Note: the PDK is modified. The flow below ran on IHP SG13G2 with a modified .lib file, in which the cells' delays, pin capacitances and power were randomly rescaled. The results are therefore not those of the original IHP SG13G2. The other PDK files (.lef, .gds, wire RC) are unchanged.

File: config.mk
export PLATFORM = ihp-sg13g2
export DESIGN_NAME = upsample_ratio_tracker
export DESIGN_NICKNAME = d
export VERILOG_FILES = /design/src/rtl/upsample_ratio_tracker.sv
export SDC_FILE = /design/constraint.sdc
export NUM_CORES = 1
export LEC_CHECK = 0
export BUFFER_PORTS_ARGS = -buffer_cell sg13g2_buf_2
export CELL_PAD_IN_SITES_DETAIL_PLACEMENT = 0
export CELL_PAD_IN_SITES_GLOBAL_PLACEMENT = 1
export CORE_ASPECT_RATIO = 1.75
export CORE_UTILIZATION = 50
export DETAILED_ROUTE_END_ITERATION = 10
export LIB_FILES = /design/modified/sg13g2_stdcell_typ_1p20V_25C.lib
export PLACE_DENSITY = 0.92
export SLEW_MARGIN = 20
export SYNTH_ARGS = -nofsm -noshare
export SYNTH_HDL_FRONTEND = slang
export SYNTH_SLANG_ARGS = --single-unit
File: constraint.sdc
create_clock -name clk -period 2.2 [get_ports clk]
set_input_delay 0.44 -clock clk [delete_from_list [all_inputs] [get_ports clk]]
set_output_delay 0.44 -clock clk [all_outputs]
set_load 0.02 [all_outputs]
File: src/rtl/upsample_ratio_tracker.sv
// Measures the in_valid strobe spacing and turns it into the upsampler step word round(2^24 / period).
// Optional window averaging over 2^AVG_LOG2 intervals is enabled by defining UPSAMPLE_RATIO_AVG_EN.
module upsample_ratio_tracker #(
    parameter int AVG_LOG2   = 4,
    parameter int MIN_PERIOD = 2,
    parameter int MAX_PERIOD = 1048576,
    parameter int TOL        = 2,
    parameter int LOCK_COUNT = 8
) (
    input  logic               clk,
    input  logic               reset,
    input  logic               in_valid,
    output logic signed [24:0] ratio,
    output logic               ratio_valid,
    output logic               locked,
    output logic        [23:0] period
);
`ifdef UPSAMPLE_RATIO_AVG_EN
    localparam int KLOG = AVG_LOG2;
`else
    localparam int KLOG = 0 * AVG_LOG2;
`endif
    localparam int          DW     = 25 + KLOG;
    localparam int          LCW    = $clog2(LOCK_COUNT + 1);
    localparam logic [23:0] MAX_M1 = 24'(MAX_PERIOD - 1);
    localparam logic [24:0] Q_MAX  = 25'h0FF_FFFF;

    typedef enum logic [1:0] {IDLE, LOAD, DIV, DONE} div_state_e;

    logic           armed_q, armed_d;
    logic [23:0]    cnt_q, cnt_d;
    logic           close_q, close_d;
    logic [23:0]    n_q, n_d;
    logic           have_prev_q, have_prev_d;
    logic [23:0]    m_prev_q, m_prev_d;
    logic [LCW-1:0] lock_cnt_q, lock_cnt_d;
    logic           locked_q, locked_d;
    logic [23:0]    period_q, period_d;
    logic           timeout;
    logic           m_vld;
    logic [23:0]    m_val;
    logic [23:0]    m_diff;
`ifdef UPSAMPLE_RATIO_AVG_EN
    logic [23:0]     acc_q, acc_d;
    logic [KLOG-1:0] win_q, win_d;
    logic [24:0]     acc_sum;
`endif

    always_comb begin
        // NOTE: combinational logic uses blocking '=' and gives every target a default first, so no latch is inferred.
        armed_d     = armed_q;
        cnt_d       = cnt_q;
        close_d     = 1'b0;
        n_d         = n_q;
        have_prev_d = have_prev_q;
        m_prev_d    = m_prev_q;
        lock_cnt_d  = lock_cnt_q;
        locked_d    = locked_q;
        period_d    = period_q;
        timeout     = 1'b0;
        m_vld       = 1'b0;
        m_val       = n_q;
        m_diff      = '0;
`ifdef UPSAMPLE_RATIO_AVG_EN
        acc_d   = acc_q;
        win_d   = win_q;
        acc_sum = {1'b0, acc_q} + {1'b0, n_q};
`endif
        // cnt_q holds the elapsed clocks minus one, so a strobe now closes N = cnt_q + 1.
        if (!armed_q) begin
            if (in_valid) begin
                armed_d = 1'b1;
                cnt_d   = '0;
            end
        end else if (in_valid) begin
            close_d = 1'b1;
            n_d     = cnt_q + 24'd1;
            cnt_d   = '0;
        end else if (cnt_q == MAX_M1) begin
            timeout = 1'b1;
            armed_d = 1'b0;
            cnt_d   = '0;
        end else begin
            cnt_d = cnt_q + 24'd1;
        end

        if (close_q) begin
            if (n_q < 24'(MIN_PERIOD)) begin
                have_prev_d = 1'b0;
                lock_cnt_d  = '0;
                locked_d    = 1'b0;
            end else begin
`ifdef UPSAMPLE_RATIO_AVG_EN
                if (acc_sum[24]) begin
                    // A wrapped window sum behaves exactly like a counter timeout.
                    timeout = 1'b1;
                    armed_d = 1'b0;
                    cnt_d   = '0;
                    close_d = 1'b0;
                end else if (&win_q) begin
                    m_vld = 1'b1;
                    m_val = acc_sum[23:0];
                    acc_d = '0;
                    win_d = '0;
                end else begin
                    acc_d = acc_sum[23:0];
                    win_d = win_q + KLOG'(1);
                end
`else
                m_vld = 1'b1;
`endif
            end
        end

        if (timeout) begin
            have_prev_d = 1'b0;
            lock_cnt_d  = '0;
            locked_d    = 1'b0;
`ifdef UPSAMPLE_RATIO_AVG_EN
            acc_d = '0;
            win_d = '0;
`endif
        end

        if (m_vld) begin
            m_diff = (m_val >= m_prev_q) ? (m_val - m_prev_q) : (m_prev_q - m_val);
            if (!have_prev_q || m_diff > 24'(TOL)) begin
                lock_cnt_d = '0;
            end else if (lock_cnt_q != LCW'(LOCK_COUNT)) begin
                lock_cnt_d = lock_cnt_q + LCW'(1);
            end
            locked_d    = (lock_cnt_d == LCW'(LOCK_COUNT));
            have_prev_d = 1'b1;
            m_prev_d    = m_val;
            period_d    = m_val;
        end
    end

    always_ff @(posedge clk) begin
        // NOTE: sequential state uses non-blocking '<=' so every register samples pre-edge values.
        if (reset) begin
            armed_q     <= 1'b0;
            cnt_q       <= '0;
            close_q     <= 1'b0;
            n_q         <= '0;
            have_prev_q <= 1'b0;
            m_prev_q    <= '0;
            lock_cnt_q  <= '0;
            locked_q    <= 1'b0;
            period_q    <= '0;
`ifdef UPSAMPLE_RATIO_AVG_EN
            acc_q <= '0;
            win_q <= '0;
`endif
        end else begin
            armed_q     <= armed_d;
            cnt_q       <= cnt_d;
            close_q     <= close_d;
            n_q         <= n_d;
            have_prev_q <= have_prev_d;
            m_prev_q    <= m_prev_d;
            lock_cnt_q  <= lock_cnt_d;
            locked_q    <= locked_d;
            period_q    <= period_d;
`ifdef UPSAMPLE_RATIO_AVG_EN
            acc_q <= acc_d;
            win_q <= win_d;
`endif
        end
    end

    div_state_e         state_q;
    logic [23:0]        op_q;
    logic [23:0]        pend_q;
    logic               pend_vld_q;
    logic [23:0]        rem_q;
    logic [24:0]        quo_q;
    logic [4:0]         bit_q;
    logic signed [24:0] ratio_q;
    logic               ratio_valid_q;
    logic [DW-1:0]      dividend;
    logic [24:0]        trial;

    // Quotient fits in 25 bits, so the dividend bits above bit 24 seed the remainder.
    assign dividend = (DW'(1) << (24 + KLOG)) + DW'(op_q >> 1);
    assign trial    = {rem_q, quo_q[24]};

    always_ff @(posedge clk) begin
        if (reset) begin
            state_q       <= IDLE;
            pend_vld_q    <= 1'b0;
            ratio_q       <= '0;
            ratio_valid_q <= 1'b0;
        end else begin
            ratio_valid_q <= 1'b0;
            if (m_vld && (state_q == LOAD || state_q == DIV)) begin
                pend_q     <= m_val;
                pend_vld_q <= 1'b1;
            end
            case (state_q)
                IDLE: begin
                    if (m_vld) begin
                        op_q    <= m_val;
                        state_q <= LOAD;
                    end
                end
                LOAD: begin
                    rem_q   <= 24'(dividend >> 25);
                    quo_q   <= dividend[24:0];
                    bit_q   <= '0;
                    state_q <= DIV;
                end
                DIV: begin
                    if (trial >= {1'b0, op_q}) begin
                        rem_q <= 24'(trial - {1'b0, op_q});
                        quo_q <= {quo_q[23:0], 1'b1};
                    end else begin
                        rem_q <= trial[23:0];
                        quo_q <= {quo_q[23:0], 1'b0};
                    end
                    bit_q <= bit_q + 5'd1;
                    if (bit_q == 5'd24) state_q <= DONE;
                end
                DONE: begin
                    ratio_q       <= $signed((quo_q > Q_MAX) ? Q_MAX : quo_q);
                    ratio_valid_q <= 1'b1;
                    if (m_vld) begin
                        op_q       <= m_val;
                        pend_vld_q <= 1'b0;
                        state_q    <= LOAD;
                    end else if (pend_vld_q) begin
                        op_q       <= pend_q;
                        pend_vld_q <= 1'b0;
                        state_q    <= LOAD;
                    end else begin
                        state_q <= IDLE;
                    end
                end
                default: state_q <= IDLE;
            endcase
        end
    end
    // NOTE: divider datapath registers (op, pend, rem, quo, bit) have no reset; each is written before it is read.

    assign ratio       = ratio_q;
    assign ratio_valid = ratio_valid_q;
    assign locked      = locked_q;
    assign period      = period_q;

endmodule

File: ihp-sg13g2_excerpts/config.mk
# From ihp-sg13g2/config.mk (excerpt)
# The design's config.mk overrides what is set with ?=.
export DONT_USE_CELLS += \
sg13g2_lgcp_1 \
sg13g2_sighold \
sg13g2_slgcp_1 \
sg13g2_dfrbp_2
export CORE_MARGIN ?= 17.5
export PLACE_DENSITY ?= 0.65
export MIN_ROUTING_LAYER    ?= Metal2
export MAX_ROUTING_LAYER    ?= Metal5
File: ihp-sg13g2_excerpts/tech.lef
# From ihp-sg13g2/lef/sg13g2_tech.lef (excerpt)
LAYER Metal2
  TYPE ROUTING ;
  DIRECTION VERTICAL ;
  PITCH 0.48 ;
  WIDTH 0.20 ;
END Metal2
LAYER Metal3
  TYPE ROUTING ;
  DIRECTION HORIZONTAL ;
  PITCH 0.42 ;
  WIDTH 0.20 ;
END Metal3
LAYER Metal4
  TYPE ROUTING ;
  DIRECTION VERTICAL ;
  PITCH 0.48 ;
  WIDTH 0.20 ;
END Metal4
LAYER Metal5
  TYPE ROUTING ;
  DIRECTION HORIZONTAL ;
  PITCH 0.42 ;
  WIDTH 0.20 ;
END Metal5
# From ihp-sg13g2/lef/sg13g2_stdcell.lef (excerpt)
SITE CoreSite
  CLASS CORE ;
  SIZE 0.48 BY 3.78 ;
END CoreSite
File: ihp-sg13g2_excerpts/setRC.tcl
# From ihp-sg13g2/setRC.tcl (excerpt)
# Resistance in kohm and capacitance in pF, per um of wire. Final timing uses extracted values instead.
set_layer_rc -layer Metal2 -resistance 2.53519E-03 -capacitance 1.69121E-04
set_layer_rc -layer Metal3 -resistance 1.54329E-03 -capacitance 1.82832E-04
set_layer_rc -layer Metal4 -resistance 6.31424E-04 -capacitance 1.66454E-04
set_layer_rc -layer Metal5 -resistance 6.84051E-04 -capacitance 8.57431E-05
set_wire_rc -signal -resistance 2.07259E-03 -capacitance 1.73072E-04
set_wire_rc -clock -resistance 2.48603E-03 -capacitance 1.44812E-04
File: ihp-sg13g2_excerpts/modified/cells.lib
/* Modified .lib (not the original IHP SG13G2 values) */
/* Excerpt of the modified library that the flow read. It holds, for a selection of cell families,
   the type with the most total area after synthesis of run 1. It also covers part of the worst
   setup path after synthesis of run 1. Some of that path's arcs have their delay table, with only
   the index points near the path's slews and loads. Of an arc's conditions, only those that set its
   delay on the path are kept. Further tables are examples, with their first few index points only.
   Everything else is left out. */
/* /design/modified/sg13g2_stdcell_typ_1p20V_25C.lib (modified) */
library (sg13g2_stdcell_typ_1p20V_25C) {
  delay_model : table_lookup;
  capacitive_load_unit (1,pf);
  leakage_power_unit : "1pW";
  time_unit : "1ns";
  voltage_unit : "1V";
  input_threshold_pct_fall : 50;
  input_threshold_pct_rise : 50;
  nom_voltage : 1.2;
  output_threshold_pct_fall : 50;
  output_threshold_pct_rise : 50;
  slew_lower_threshold_pct_fall : 20;
  slew_lower_threshold_pct_rise : 20;
  slew_upper_threshold_pct_fall : 80;
  slew_upper_threshold_pct_rise : 80;
  power_lut_template (POWER_7x7ds1) {
    variable_1 : input_transition_time;
    variable_2 : total_output_net_capacitance;
  }
  lu_table_template (TIMING_DELAY_7x7ds1) {
    variable_1 : input_net_transition;
    variable_2 : total_output_net_capacitance;
  }
  power_lut_template (passive_POWER_7x1ds1) {
    variable_1 : input_transition_time;
  }
  cell (sg13g2_a21o_1) {
    area : 12.7008;
    pin (X) {
      direction : "output";
      function : "((A1*A2)+B1)";
      timing () {
        related_pin : "A2";
        timing_sense : positive_unate;
        timing_type : combinational;
        when : "!B1";
        cell_rise (TIMING_DELAY_7x7ds1) {
          index_1 ("0.0186, 0.0966, 0.174");
          index_2 ("0.001, 0.0234");
          values ( \
            "0.0982414, 0.180122", \
            "0.136777, 0.21915", \
            "0.164918, 0.248561" \
          );
        }
      }
    }
    pin (A1) {
      direction : "input";
      capacitance : 0.00233712;
    }
    pin (A2) {
      direction : "input";
      capacitance : 0.00241431;
    }
    pin (B1) {
      direction : "input";
      capacitance : 0.0022632;
    }
  }
  cell (sg13g2_a21oi_1) {
    area : 9.072;
    cell_leakage_power : 155.689;
    pin (Y) {
      direction : "output";
      function : "!((A1*A2)+B1)";
    }
    pin (A1) {
      direction : "input";
      capacitance : 0.00259197;
    }
    pin (A2) {
      direction : "input";
      capacitance : 0.00262256;
    }
    pin (B1) {
      direction : "input";
      capacitance : 0.00247533;
    }
  }
  cell (sg13g2_and2_1) {
    area : 9.072;
    cell_leakage_power : 125.225;
    pin (X) {
      direction : "output";
      function : "(A*B)";
      timing () {
        related_pin : "A";
        timing_sense : positive_unate;
        timing_type : combinational;
        cell_rise (TIMING_DELAY_7x7ds1) {
          index_1 ("0.0186, 0.0966, 0.174");
          index_2 ("0.001, 0.0234");
          values ( \
            "0.0490601, 0.0999607", \
            "0.0728805, 0.124501", \
            "0.0885121, 0.140744" \
          );
        }
      }
    }
    pin (A) {
      direction : "input";
      capacitance : 0.0021866;
    }
    pin (B) {
      direction : "input";
      capacitance : 0.00218106;
    }
  }
  cell (sg13g2_buf_1) {
    area : 7.2576;
    cell_leakage_power : 124.658;
    pin (X) {
      direction : "output";
      function : "A";
      internal_power () {
        related_pin : "A";
        rise_power (POWER_7x7ds1) {
          index_1 ("0.0186, 0.0966");
          index_2 ("0.001, 0.0234, 0.039");
          values ( \
            "0.0098288, 0.010534, 0.0105159", \
            "0.00936205, 0.00994007, 0.0100722" \
          );
        }
      }
    }
    pin (A) {
      direction : "input";
      capacitance : 0.00196915;
    }
  }
  cell (sg13g2_buf_4) {
    area : 14.5152;
    pin (X) {
      direction : "output";
      function : "A";
      timing () {
        related_pin : "A";
        timing_sense : positive_unate;
        timing_type : combinational;
        cell_rise (TIMING_DELAY_7x7ds1) {
          index_1 ("0.0186, 0.0966");
          index_2 ("0.001, 0.0936");
          values ( \
            "0.047478, 0.0981362", \
            "0.0754165, 0.126867" \
          );
        }
      }
    }
    pin (A) {
      direction : "input";
      capacitance : 0.00322087;
    }
  }
  cell (sg13g2_dfrbpq_1) {
    area : 48.9888;
    cell_leakage_power : 1000.61;
    pin (Q) {
      direction : "output";
      function : "IQ";
      timing () {
        related_pin : "CLK";
        timing_sense : non_unate;
        timing_type : rising_edge;
        cell_rise (TIMING_DELAY_7x7ds1) {
          index_1 ("0.0186, 0.0966");
          index_2 ("0.001, 0.0234, 0.039");
          values ( \
            "0.14537, 0.206047, 0.246331", \
            "0.180311, 0.241523, 0.281915" \
          );
        }
      }
    }
    pin (CLK) {
      direction : "input";
      capacitance : 0.00268659;
      internal_power () {
        rise_power (passive_POWER_7x1ds1) {
          index_1 ("0.0186, 0.0966, 0.174");
          values ( \
            "0.0223145, 0.0215342, 0.0215875" \
          );
        }
      }
    }
    pin (D) {
      direction : "input";
      capacitance : 0.00137703;
    }
    pin (RESET_B) {
      direction : "input";
      capacitance : 0.00493406;
    }
    ff (IQ,IQN) {
      clear : "RESET_B'";
      clocked_on : "CLK";
      next_state : "D";
    }
  }
  cell (sg13g2_inv_1) {
    area : 5.4432;
    cell_leakage_power : 85.0543;
    pin (Y) {
      direction : "output";
      function : "!(A)";
      timing () {
        related_pin : "A";
        timing_sense : negative_unate;
        timing_type : combinational;
        cell_rise (TIMING_DELAY_7x7ds1) {
          index_1 ("0.0186, 0.0966");
          index_2 ("0.001, 0.0234, 0.039");
          values ( \
            "0.0213873, 0.0882928, 0.133262", \
            "0.0414267, 0.132474, 0.179236" \
          );
        }
      }
    }
    pin (A) {
      direction : "input";
      capacitance : 0.00186384;
    }
  }
  cell (sg13g2_mux2_1) {
    area : 18.144;
    cell_leakage_power : 359.655;
    pin (X) {
      direction : "output";
      function : "(!S*A0)+(S*A1)";
      timing () {
        related_pin : "S";
        timing_sense : negative_unate;
        timing_type : combinational;
        when : "(A0 * !A1)";
        cell_fall (TIMING_DELAY_7x7ds1) {
          index_1 ("0.0186, 0.0966");
          index_2 ("0.001, 0.0234, 0.039");
          values ( \
            "0.0956388, 0.141232, 0.16616", \
            "0.118674, 0.164218, 0.18923" \
          );
        }
      }
    }
    pin (A0) {
      direction : "input";
      capacitance : 0.00239127;
    }
    pin (A1) {
      direction : "input";
      capacitance : 0.00248076;
    }
    pin (S) {
      direction : "input";
      capacitance : 0.00434327;
    }
  }
  cell (sg13g2_nand2_1) {
    area : 7.2576;
    cell_leakage_power : 148.679;
    pin (Y) {
      direction : "output";
      function : "!(A*B)";
      internal_power () {
        related_pin : "B";
        rise_power (POWER_7x7ds1) {
          index_1 ("0.0186, 0.0966, 0.174");
          index_2 ("0.001, 0.0234");
          values ( \
            "0.00199488, 0.00214576", \
            "0.00183887, 0.00200654", \
            "0.00195784, 0.00194348" \
          );
        }
      }
    }
    pin (A) {
      direction : "input";
      capacitance : 0.00199129;
    }
    pin (B) {
      direction : "input";
      capacitance : 0.0020549;
    }
  }
  cell (sg13g2_nand4_1) {
    area : 10.8864;
    pin (Y) {
      direction : "output";
      function : "!(A*B*C*D)";
      timing () {
        related_pin : "D";
        timing_sense : negative_unate;
        timing_type : combinational;
        cell_fall (TIMING_DELAY_7x7ds1) {
          index_1 ("0.174, 0.3294, 0.6408");
          index_2 ("0.001, 0.0234, 0.039");
          values ( \
            "0.079695, 0.197465, 0.275237", \
            "0.0960687, 0.223029, 0.302757", \
            "0.118209, 0.266098, 0.351289" \
          );
        }
      }
    }
    pin (A) {
      direction : "input";
      capacitance : 0.00198101;
    }
    pin (B) {
      direction : "input";
      capacitance : 0.00207713;
    }
    pin (C) {
      direction : "input";
      capacitance : 0.00209006;
    }
    pin (D) {
      direction : "input";
      capacitance : 0.00206954;
    }
  }
  cell (sg13g2_nor2_1) {
    area : 7.2576;
    cell_leakage_power : 153.408;
    pin (Y) {
      direction : "output";
      function : "!(A+B)";
    }
    pin (A) {
      direction : "input";
      capacitance : 0.00243254;
    }
    pin (B) {
      direction : "input";
      capacitance : 0.00233525;
    }
  }
  cell (sg13g2_nor3_1) {
    area : 9.072;
    pin (Y) {
      direction : "output";
      function : "!(A+B+C)";
      timing () {
        related_pin : "C";
        timing_sense : negative_unate;
        timing_type : combinational;
        cell_fall (TIMING_DELAY_7x7ds1) {
          index_1 ("0.0186, 0.0966, 0.174");
          index_2 ("0.001, 0.0234");
          values ( \
            "0.0248187, 0.0762393", \
            "0.0493203, 0.124221", \
            "0.0622027, 0.159938" \
          );
        }
      }
    }
    pin (A) {
      direction : "input";
      capacitance : 0.00240878;
    }
    pin (B) {
      direction : "input";
      capacitance : 0.00241781;
    }
    pin (C) {
      direction : "input";
      capacitance : 0.00231901;
    }
  }
  cell (sg13g2_o21ai_1) {
    area : 9.072;
    cell_leakage_power : 113.976;
    pin (Y) {
      direction : "output";
      function : "!((A1+A2)*B1)";
      timing () {
        related_pin : "A1";
        timing_sense : negative_unate;
        timing_type : combinational;
        cell_rise (TIMING_DELAY_7x7ds1) {
          index_1 ("0.0186, 0.0966");
          index_2 ("0.001, 0.0234");
          values ( \
            "0.0528048, 0.176665", \
            "0.0753252, 0.202265" \
          );
        }
      }
    }
    pin (A1) {
      direction : "input";
      capacitance : 0.00273096;
    }
    pin (A2) {
      direction : "input";
      capacitance : 0.00270589;
    }
    pin (B1) {
      direction : "input";
      capacitance : 0.0025998;
    }
  }
  cell (sg13g2_or4_1) {
    area : 14.5152;
    cell_leakage_power : 204.78;
    pin (X) {
      direction : "output";
      function : "(A+B+C+D)";
      timing () {
        related_pin : "A";
        timing_sense : positive_unate;
        timing_type : combinational;
        cell_rise (TIMING_DELAY_7x7ds1) {
          index_1 ("0.0186, 0.0966, 0.174");
          index_2 ("0.001, 0.0234");
          values ( \
            "0.0520135, 0.105637", \
            "0.0851851, 0.138691", \
            "0.108107, 0.162564" \
          );
        }
      }
    }
    pin (A) {
      direction : "input";
      capacitance : 0.0016821;
    }
    pin (B) {
      direction : "input";
      capacitance : 0.00162315;
    }
    pin (C) {
      direction : "input";
      capacitance : 0.00160185;
    }
    pin (D) {
      direction : "input";
      capacitance : 0.00154849;
    }
  }
  cell (sg13g2_tiehi) {
    area : 7.2576;
    cell_leakage_power : 94.0671;
    pin (L_HI) {
      direction : "output";
      function : "1";
    }
  }
  cell (sg13g2_xnor2_1) {
    area : 14.5152;
    cell_leakage_power : 183.081;
    pin (Y) {
      direction : "output";
      function : "!(A^B)";
      timing () {
        related_pin : "A";
        timing_sense : positive_unate;
        timing_type : combinational;
        when : "B";
        cell_rise (TIMING_DELAY_7x7ds1) {
          index_1 ("0.0186, 0.0966, 0.174");
          index_2 ("0.001, 0.0234");
          values ( \
            "0.0780295, 0.150766", \
            "0.111184, 0.184974", \
            "0.133862, 0.208842" \
          );
        }
      }
    }
    pin (A) {
      direction : "input";
      capacitance : 0.00489096;
    }
    pin (B) {
      direction : "input";
      capacitance : 0.00442683;
    }
  }
}
The following results are with the modified .lib, not the original.
# ---- The excerpt's cells in the synthesized netlist of run 1
# cell count total_area_um2
set synth_cell_usage {}
lappend synth_cell_usage {dfrbpq_1 210 10287.6}
lappend synth_cell_usage {buf_1 235 1705.5}
lappend synth_cell_usage {nand2_1 222 1611.2}
lappend synth_cell_usage {a21oi_1 162 1469.7}
lappend synth_cell_usage {nor2_1 199 1444.3}
lappend synth_cell_usage {o21ai_1 153 1388.0}
lappend synth_cell_usage {xnor2_1 55 798.3}
lappend synth_cell_usage {nand4_1 62 675.0}
lappend synth_cell_usage {mux2_1 37 671.3}
lappend synth_cell_usage {and2_1 47 426.4}
lappend synth_cell_usage {or4_1 28 406.4}
lappend synth_cell_usage {a21o_1 29 368.3}
lappend synth_cell_usage {nor3_1 35 317.5}
lappend synth_cell_usage {inv_1 55 299.4}
lappend synth_cell_usage {buf_4 19 275.8}
lappend synth_cell_usage {tiehi 1 7.3}
lappend synth_cell_usage {{other types (22)} 442 4895.9}
lappend synth_cell_usage {{all cells} 1991 27047.9}

# ---- Cell delays on the worst setup path before layout of run 1
# Ideal clock, no wire load.
dict set report synth_path_start {
  path_kind {register -> register}
  launch_clk_at_ns 0.0000
}
# cell arc edges input_transition_ns fanout load_pF arc_delay_ns t_out_ns
set synth_path_arcs {}
lappend synth_path_arcs {dfrbpq_1 {CLK to Q} {rise to rise} 0.0000 2 0.0234 0.1975 0.1975}
lappend synth_path_arcs {buf_4 {A to X} {rise to rise} 0.0958 7 0.0192 0.0852 0.2827}
lappend synth_path_arcs {xnor2_1 {A to Y} {rise to rise} 0.0264 1 0.0023 0.0856 0.3683}
lappend synth_path_arcs {buf_2 {A to X} {rise to rise} 0.0561 8 0.0172 0.0663 0.4346}
lappend synth_path_arcs {nand2_1 {B to Y} {rise to fall} 0.0319 1 0.0022 0.0280 0.4627}
lappend synth_path_arcs {buf_2 {A to X} {fall to fall} 0.0265 5 0.0136 0.0547 0.5174}
lappend synth_path_arcs {nor4_2 {A to Y} {fall to rise} 0.0229 1 0.0027 0.1279 0.6453}
lappend synth_path_arcs {a22oi_1 {B1 to Y} {rise to fall} 0.0912 1 0.0031 0.0846 0.7300}
lappend synth_path_arcs {buf_4 {A to X} {fall to fall} 0.0600 8 0.0180 0.0631 0.7931}
lappend synth_path_arcs {a221oi_1 {B2 to Y} {fall to rise} 0.0202 2 0.0051 0.1677 0.9608}
lappend synth_path_arcs {a21o_1 {A2 to X} {rise to rise} 0.1545 1 0.0020 0.1615 1.1223}
lappend synth_path_arcs {buf_1 {A to X} {rise to rise} 0.0313 3 0.0108 0.0562 1.1786}
lappend synth_path_arcs {buf_4 {A to X} {rise to rise} 0.0362 10 0.0236 0.0662 1.2448}
lappend synth_path_arcs {nor3_1 {C to Y} {rise to fall} 0.0276 1 0.0025 0.0314 1.2762}
lappend synth_path_arcs {a22oi_1 {B2 to Y} {fall to rise} 0.0258 1 0.0044 0.0830 1.3591}
lappend synth_path_arcs {mux2_1 {S to X} {rise to fall} 0.0909 1 0.0047 0.1244 1.4836}
lappend synth_path_arcs {nor4_2 {A to Y} {fall to rise} 0.0276 5 0.0127 0.1916 1.6752}
lappend synth_path_arcs {nand4_1 {D to Y} {rise to fall} 0.1759 1 0.0026 0.0884 1.7636}
lappend synth_path_arcs {a22oi_1 {A2 to Y} {fall to rise} 0.0506 1 0.0014 0.0880 1.8516}
dict set report synth_capture {
  t_arrival_ns 1.8516
  required_time_ns 2.0790
  slack_ns 0.2273
}

The following results are with the modified .lib, not the original.
==> out/qor.yml, run 1 <==
antenna_found_initial: 0
slowest_stage: "a221oi_1"
h-tree-depth: 2
tightest_slew_ns: 0.423
firstDrtPassIters: 5
cp-end-kind: "register"
drive_gt1_share_pct: 7.92
path_cells: "xnor2_1 -> nand4_1 -> buf_2 -> nor4_2 -> a22oi_1 -> a221oi_1 -> buf_2 -> a21oi_2 -> buf_2 -> a221oi_1 -> or3_1 -> nand4_1 -> buf_2 -> nor4_2 -> buf_2 -> buf_1 -> nand3_1 -> a22oi_1"
synthCells: 1991
ys.flop_type: "dfrbpq_1"
status: "completed"
die_w_um: 211
routed_wl_um: 57800
rsz0062_at_grt: "true"
place_hpwl_um: 46300
fmax_mhz: 457
drc_errors: 0
cp_slowest_stage_delay_ns: 0.23
root_buffer: "buf_16"
design_area_mm2: 0.0308
numCtsBuffers: 32
critPathTopFamily: "compound AO/OA/AOI/OAI gates"
cts_tree: "built"
cp-start-kind: "register"
synth_area_mm2: 0.0270
well_tap_count: 0
clockBufferDepth: 3
insertion_delay_ns: 0.16
critPathKind: "reg2reg"
grt_util_all_layers_pct: 10.4
cts.sinks: 210
grt_pass1_wl_um: 88600
period_needed_ns: 2.19
gp_congestion: 0.549
ios: 54
power.leakage_nw: 2500
finalHoldViolCount: 0
report.final.slew_viol_count: 0
critPathRequiredTime_ns: 2.23
final.period_utilization_pct: 99.5
ys_seq_area_share_pct: 38.0
dr_total_vias: 14700
multiInputGateArea_mm2: 0.0143
ys_seq_elements: 210
die-area_mm2: 0.0722
grt_pass1_vias: 13000
crit_buf_inv: 6
final_nets: 2314
nFillCells: 3013
final_cell_mix: "buf_1, nand2_1, tiehi"
yosysWarnings: 1
synth_cell_types: 38
initial_core_util_pct: 50.4
grt_max_degree: 9
setup_viol: 0
drv_fanout: 0
ant_nets: 0
crit_top_cell: "buf_2"
syn_to_final_growth_pct: 13.9
n_antenna_cell: 0
viasPerCell: 6.36
fp.dieH_um: 343
mostFrequentLayoutCell: "buf_1"
path_max_fanout: 5
worst_slew_margin_rel_pct: 83.1
seq_area_mm2: 0.0103
wl_per_cell_um: 25.0
drtIter0Drc: 1321
core_area_mm2: 0.0536
finClkSkew_ns: 0.00637
dpl_cell_area_mm2: 0.0286
clk_pin_slew_worst_paths_ns: 0.02
arrival_ns: 2.22
power.density_mw_per_mm2: 592
overflow: 0
hp-class: "reg2reg"
p_total_mw: 18.3
postSynthAreaPerCell_um2: 13.6
io_buffers: 52
core.rowCount: 81
ir_worst_vdd_mv: 25.3
cap_violations: 0
## final cells by class
type                            instances  share of cell area (%)
Multi-Input combinational cell       1431                    46.3
Timing Repair Buffer                  369                    9.32
Sequential cell                       210                    33.4
Inverter                               56                    1.00
Tie cell                              211                    4.97
Clock buffer                           34                    5.00
## synth_stat cells, drive strengths merged (55+ instances only)
library cell / count / area, um^2
buf: 292 / 2360
nor2: 200 / 1460
xnor2: 55 / 798
nand2: 223 / 1620
nor2b: 60 / 552
nand2b: 56 / 508
a21oi: 163 / 1480
dfrbpq: 210 / 10300
inv: 56 / 307
nand3: 55 / 499
nand4: 62 / 675
o21ai: 153 / 1390
## where the power goes
| group | internal, mW | total (mW) | switching, mW |
|---|---|---|---|
| registers | 11.4 | 11.7 | 0.236 |
| clock network | 3.88 | 4.97 | 1.10 |
| logic | 0.843 | 1.60 | 0.754 |
## layer usage
metal	wire, um	track usage [%]	share of wire [%]
Metal3	18300	11.3	32
Metal5	65	0	0.11
Metal4	7140	1.56	12
Metal2	32300	31.1	56
## cells by family (layout without fill, tap and decap cells)
| logic type | Yosys count | in the layout | synth area share [%] |
|---|---|---|---|
| compound gates | 420 | 420 | 15.6 |
| xor+xnor | 102 | 102 | 5.47 |
| buf+inv | 348 | 459 | 9.84 |
| flops | 210 | 210 | 38.0 |
| mux | 37 | 37 | 2.48 |
| other cells | 2 | 211 | 0.0537 |
| simple gates | 872 | 872 | 28.5 |
## repair_timing
item	in CTS	in global routing
resized for setup	7	51
pin swaps	8	44
hold buffers	0	0
setup endpoints to repair	11	28
setup buffers	7	52
## stage by stage
stage	setup slack, ns	std cells	setup TNS, ns	util [%]	hold slack, ns
after CTS	0.000426	2259	0	56.3	0.234
after global placement	-0.152	2218	-0.512	53.3	0.226
after global routing	-0.134	2311	-0.318	57.5	0.239
after detailed placement	-0.193	2218	-0.681	53.3	0.230
after floorplan	0.227	2200	0	-	0.227
final	0.0103	2311	0	57.5	0.231
## state kept, by name (all words and copies together) (netlist names)
| signal | cells |
|---|---|
| op_q | 24 |
| armed_q | 1 |
| bit_q | 5 |
| lock_cnt_q | 4 |
| locked | 1 |
| rem_q | 24 |
| ratio_valid | 1 |
| close_q | 1 |
| state_q | 2 |
| pend_q | 24 |
| pend_vld_q | 1 |
| ratio | 24 |
| m_val | 24 |
| cnt_q | 24 |
| period | 24 |
| have_prev_q | 1 |
| quo_q | 25 |
## path summary, 6_finish.rpt
path | end | slack [ns] | cells after the start | from
setup / recovery | lock_cnt_q[2] | 0.01 | 18 | m_val[13]
hold / removal | ratio[22] | 0.23 | 2 | ratio[22]
setup reg to reg | lock_cnt_q[2] | 0.01 | 18 | m_val[13]
hold reg to reg | ratio[22] | 0.23 | 2 | ratio[22]
## worst reg2reg max path: cells and delay by family (launching register included)
kind	cells	stage delay, ns
AOI/OAI and AO/OA	5	0.70
xor gates and xnor gates	1	0.14
buffers and inverters	6	0.46
DFF	1	0.18
and+or+nand+nor	6	0.60
(Power assumes the default switching activity.)
==> run 2: changes to the inputs <==
CORE_UTILIZATION = 45   (was 50)
PLACE_DENSITY = 0.85   (was 0.92)
The following results are with the modified .lib, not the original.
==> run 2 against run 1 <==
Sequential share of layout area decreased by 0.13 points. Core utilization decreased by 5.3 points. Global-route usage decreased by 0.92 points. Die area increased by 9.6%. Maximum frequency increased by 1.3%. Count of clock-buffer cells in the layout unchanged. Via count decreased by 2.4%. Critical path depth increased by 2.
==> out/qor.yml, run 2 (synthesized netlist as in run 1, its figures left out) <==
status: "completed"
worstHoldStart: "ratio[11]"
critPathRequiredTime_ns: 2.24
cp_slowest_stage_delay_ns: 0.23
die_w_um: 220
power.density_mw_per_mm2: 601
rr_startpoint: "op_q[0]"
wl_per_cell_um: 24.9
wl_metal2_um: 32100
fin_ws_ns: 0.0392
arrival_ns: 2.20
mostFrequentLayoutCell: "buf_1"
well_tap_count: 0
numCtsBuffers: 32
rsz0062_at_grt: "true"
grt_util_all_layers_pct: 9.45
final_cell_mix: "buf_1, nand2_1, tiehi"
report.final.slew_viol_count: 0
hold_depth: 2
critPathTopFamily: "compound AO/OA/AOI/OAI gates"
io_buffers: 52
h-tree-depth: 2
crit_top_cell: "buf_2"
initial_core_util_pct: 45.6
insertion_delay_ns: 0.16
grt_pass1_vias: 13200
core_area_mm2: 0.0594
antenna_found_initial: 0
clockBufferDepth: 3
cp-end-kind: "register"
critPathKind: "reg2reg"
grt_max_degree: 9
place_hpwl_um: 45600
dr_total_vias: 14300
ios: 54
top_register: "quo_q"
largest_reg_flops: 25
reg2reg_to: "rem_q[1]"
core.rowCount: 85
cap_violations: 0
cts_tree: "built"
dr.max_layer_used: "Metal5"
n_antenna_cell: 0
clk_pin_slew_worst_paths_ns: 0.02
power.leakage_nw: 3060
ir_worst_vdd_mv: 17.3
finalSetupTns_ns: 0
tightest_slew_ns: 0.441
drtIter0Drc: 1158
metal4_length_um: 6070
holdPathEnd: "ratio[11]"
route.metal3.wl_um: 19400
cp-start-kind: "register"
path_max_fanout: 5
crit_buf_inv: 8
drv_fanout: 0
worst_slew_margin_rel_pct: 82.4
period_needed_ns: 2.16
finClkSkew_ns: 0.00543
syn_to_final_growth_pct: 14.4
grt_pass1_wl_um: 88800
setup_viol: 0
root_buffer: "buf_16"
firstDrtPassIters: 7
ant_nets: 0
dp.cells: 2211
gp_congestion: 0.561
overflow: 0
slowest_stage: "a221oi_1"
finalHoldViolCount: 0
die-area_mm2: 0.0792
cts.sinks: 210
routed_wl_um: 57500
fp.dieH_um: 359
fmax_mhz: 463
reg2reg_depth: 20
final_nets: 2317
dp_slack_ns: -0.243
p_total_mw: 18.6
path_cells: "nor2b_2 -> a221oi_1 -> buf_2 -> a221oi_1 -> nand3b_1 -> a21oi_2 -> buf_2 -> a21o_1 -> buf_1 -> a221oi_1 -> buf_2 -> nor4_2 -> buf_2 -> nor4_2 -> or4_1 -> buf_4 -> buf_2 -> buf_1 -> or4_1 -> nand4_1"
rrSetupSlack_ns: 0.04
nFillCells: 3483
drive_gt1_share_pct: 8.17
hp-class: "reg2reg"
drc_errors: 0
viasPerCell: 6.19
final.period_utilization_pct: 98.2
fin_cells: 2314
[run 2: timing repair]
action / in CTS / in global routing
setup endpoints to repair: 9 / 28
setup buffers: 20 / 56
gates resized for setup: 6 / 74
pin swaps: 10 / 53
hold buffers: 0 / 0
[run 2: layout make-up]
class	instances	area (um^2)	area share, %
multi-input combinational	1431	14300	46.3
sequential	210	10300	33.3
clock buffer	34	1540	4.98
inverter	56	312	1.01
tie	211	1530	4.95
timing repair buffer	372	2930	9.48
[run 2: report_power, final]
part,internal (mW),switching (mW)
sequential,11.4,0.222
combinational,1.08,0.858
clock,3.88,1.10
total,16.4,2.18
[run 2: layer usage]
metal / up-vias / track usage (%)
Metal1: 7318 / -
Metal2: 6326 / 26.8
Metal3: 681 / 11.1
Metal4: 6 / 1.67
Metal5: - / 0
[run 2: worst reg2reg max path: cells and delay by family (launching register included)]
| family | cells | stage delay [ns] |
|---|---|---|
| buffers and inverters | 8 | 0.57 |
| DFF | 1 | 0.16 |
| AOI/OAI and AO/OA | 5 | 0.72 |
| and+or+nand+nor | 7 | 0.61 |
[run 2: worst max path at each step]
| stage | start | endpoint | slack (ns) | cells after the start |
|---|---|---|---|---|
| floorplan | period[17] | lock_cnt_q[2] | 0.23 | 18 |
| global placement | period[5] | lock_cnt_q[2] | -0.24 | 14 |
| detailed placement | period[5] | lock_cnt_q[2] | -0.24 | 14 |
| CTS | period[4] | lock_cnt_q[2] | -0.003 | 13 |
| global route | op_q[0] | rem_q[21] | -0.08 | 23 |
| finish | op_q[0] | rem_q[1] | 0.04 | 20 |
[run 2: per-stage QoR]
stage | hold slack, ns | instance area, um^2 | util [%]
2_1_floorplan | 0.227 | 28600 | -
3_3_place_gp | 0.226 | 28500 | 48.0
3_5_place_dp | 0.229 | 28500 | 48.0
4_1_cts | 0.234 | 30300 | 51.0
5_1_grt | 0.246 | 30900 | 52.1
6_report | 0.230 | 30900 | 52.1
==> run 3: changes to the inputs <==
==> constraint.sdc (replaced) <==
create_clock -name clk -period 2.2 [get_ports clk]
set_input_delay 0.55 -clock clk [delete_from_list [all_inputs] [get_ports clk]]
set_output_delay 0.55 -clock clk [all_outputs]
set_load 0.02 [all_outputs]
The following results are with the modified .lib, not the original.
==> run 3 against run 2 <==
Register-to-register slack improved by 0.05 ns. Critical path depth decreased by 3. Wire length decreased by 0.71%. Die area unchanged. Total power decreased by 1.3%. Hold slack about the same. Count of clock-buffer cells in the layout unchanged. Clock skew increased by 0.0016 ns. Highest routed layer unchanged. First-iteration DRC count increased by 1.0%. Setup slack improved by 0.047 ns. Combinational power decreased by 12%.
==> out/qor.yml, run 3 (synthesized netlist as in run 1, its figures left out) <==
firstDrtPassIters: 5
ant_nets: 0
tightest_slew_ns: 0.421
dr_total_vias: 14400
cp-end-kind: "register"
power.density_mw_per_mm2: 595
final_cell_mix: "buf_1, nand2_1, tiehi"
finClkSkew_ns: 0.00699
clk_pin_slew_worst_paths_ns: 0.02
status: "completed"
critPathKind: "reg2reg"
final_core_util_pct: 51.9
place_hpwl_um: 45700
critPathRequiredTime_ns: 2.23
dp.cells: 2211
cts_hold_buffers: 0
timing.hold.ws_ns: 0.229
cp-start-kind: "register"
seq_area_mm2: 0.0103
fin_ws_ns: 0.0864
clockBufferDepth: 3
finalHoldViolCount: 0
report.final.slew_viol_count: 0
p_comb_share_pct: 9.3
setup_viol: 0
grt_pass1_vias: 13200
grt_max_degree: 9
arrival_ns: 2.14
fp.dieH_um: 359
antenna_found_initial: 0
numCtsBuffers: 32
root_buffer: "buf_16"
cap_violations: 0
route.metal3.wl_um: 19200
final_nets: 2300
period_needed_ns: 2.11
insertion_delay_ns: 0.16
fmax_mhz: 473
fin_cells: 2297
power_switching_mw: 2.11
rsz0062_at_grt: "true"
routed_wl_um: 57100
gp_congestion: 0.562
drv_fanout: 0
drc_errors: 0
p_int_mw: 16.2
top_register: "quo_q"
power_frac_seq_pct: 63.6
switching_share_pct: 11.5
grt_pass1_wl_um: 88500
final.period_utilization_pct: 96.1
h-tree-depth: 2
cts.sinks: 210
grt_util_all_layers_pct: 9.39
drtIter0Drc: 1170
hp-class: "reg2reg"
overflow: 0
wl_metal2_um: 32400
viasPerCell: 6.27
n_antenna_cell: 0
clkPwrFrac_pct: 27.1
ir_worst_vdd_mv: 22.5
multiInputGateArea_mm2: 0.0143
mostFrequentLayoutCell: "buf_1"
drive_gt1_share_pct: 8.27
rrSetupSlack_ns: 0.09
die-area_mm2: 0.0792
finalSetupTns_ns: 0
worst_slew_margin_rel_pct: 83.2
core_area_mm2: 0.0594
power.leakage_nw: 3060
cts_tree: "built"
dp_slack_ns: -0.223
dpl_cell_area_mm2: 0.0285
p_total_mw: 18.3
syn_to_final_growth_pct: 13.9
nFillCells: 3543
ios: 54
core.rowCount: 85
design_area_mm2: 0.0308
initial_core_util_pct: 45.6
metal4_length_um: 5420
well_tap_count: 0
largest_reg_flops: 25
path_max_fanout: 5
wl_per_cell_um: 24.9
die_w_um: 220
io_buffers: 52
-- run 3: cell count changes in the layout (fill, tap and decap cells not counted), sizes merged --
cell	previous run	this run
buf	406	389
-- run 3: area by class of cell --
type	count	area share [%]
clock buffer	34	5.01
sequential	210	33.5
multi-input combinational	1431	46.4
tie	211	4.97
inverter	56	1.00
timing repair buffer	355	9.11
-- run 3: power groups by stage --
stage	Sequential [mW]	Clock (mW)	Combinational, mW
floorplan	11.5	0	1.35
global placement	11.7	0	1.48
detailed placement	11.7	0	1.53
CTS	11.7	5.02	1.54
global route	11.7	5.17	1.88
finish	11.7	4.98	1.70
-- run 3: worst paths after layout --
kind	from	to	cells past startpoint
worst max-delay path	m_val[8]	lock_cnt_q[2]	17
worst min-delay path	ratio[11]	ratio[11]	2
worst max register to register	m_val[8]	lock_cnt_q[2]	17
worst min register to register	ratio[11]	ratio[11]	2
-- run 3: timing repair --
item / in CTS / in global routing
setup buffers: 7 / 47
setup endpoints to repair: 10 / 28
resized for setup: 5 / 79
pin swaps: 9 / 54
-- run 3: worst max-delay path, cell delays in order (launching register included) --
cell and delay (ns):
dfrbpq_1 0.16, buf_2 0.07, xor2_1 0.10, buf_2 0.07, buf_2 0.06, or2_1 0.10
or4_1 0.14, a21o_2 0.21, buf_1 0.06, nand2_1 0.06, a21oi_2 0.12, nor4_2 0.21
mux2_1 0.10, nand4_1 0.12, nor4_2 0.15, buf_2 0.09, nand4_1 0.07, a22oi_1 0.10
-- run 3: routing by layer --
layer   vias to the layer above  part of all wire, %  GRT usage [%]
Metal4                        4                  9.5           1.05
Metal5                        -               0.0053              0
Metal2                     6417                   57           27.3
Metal3                      705                   34           11.1
Metal1                     7284                    -              -
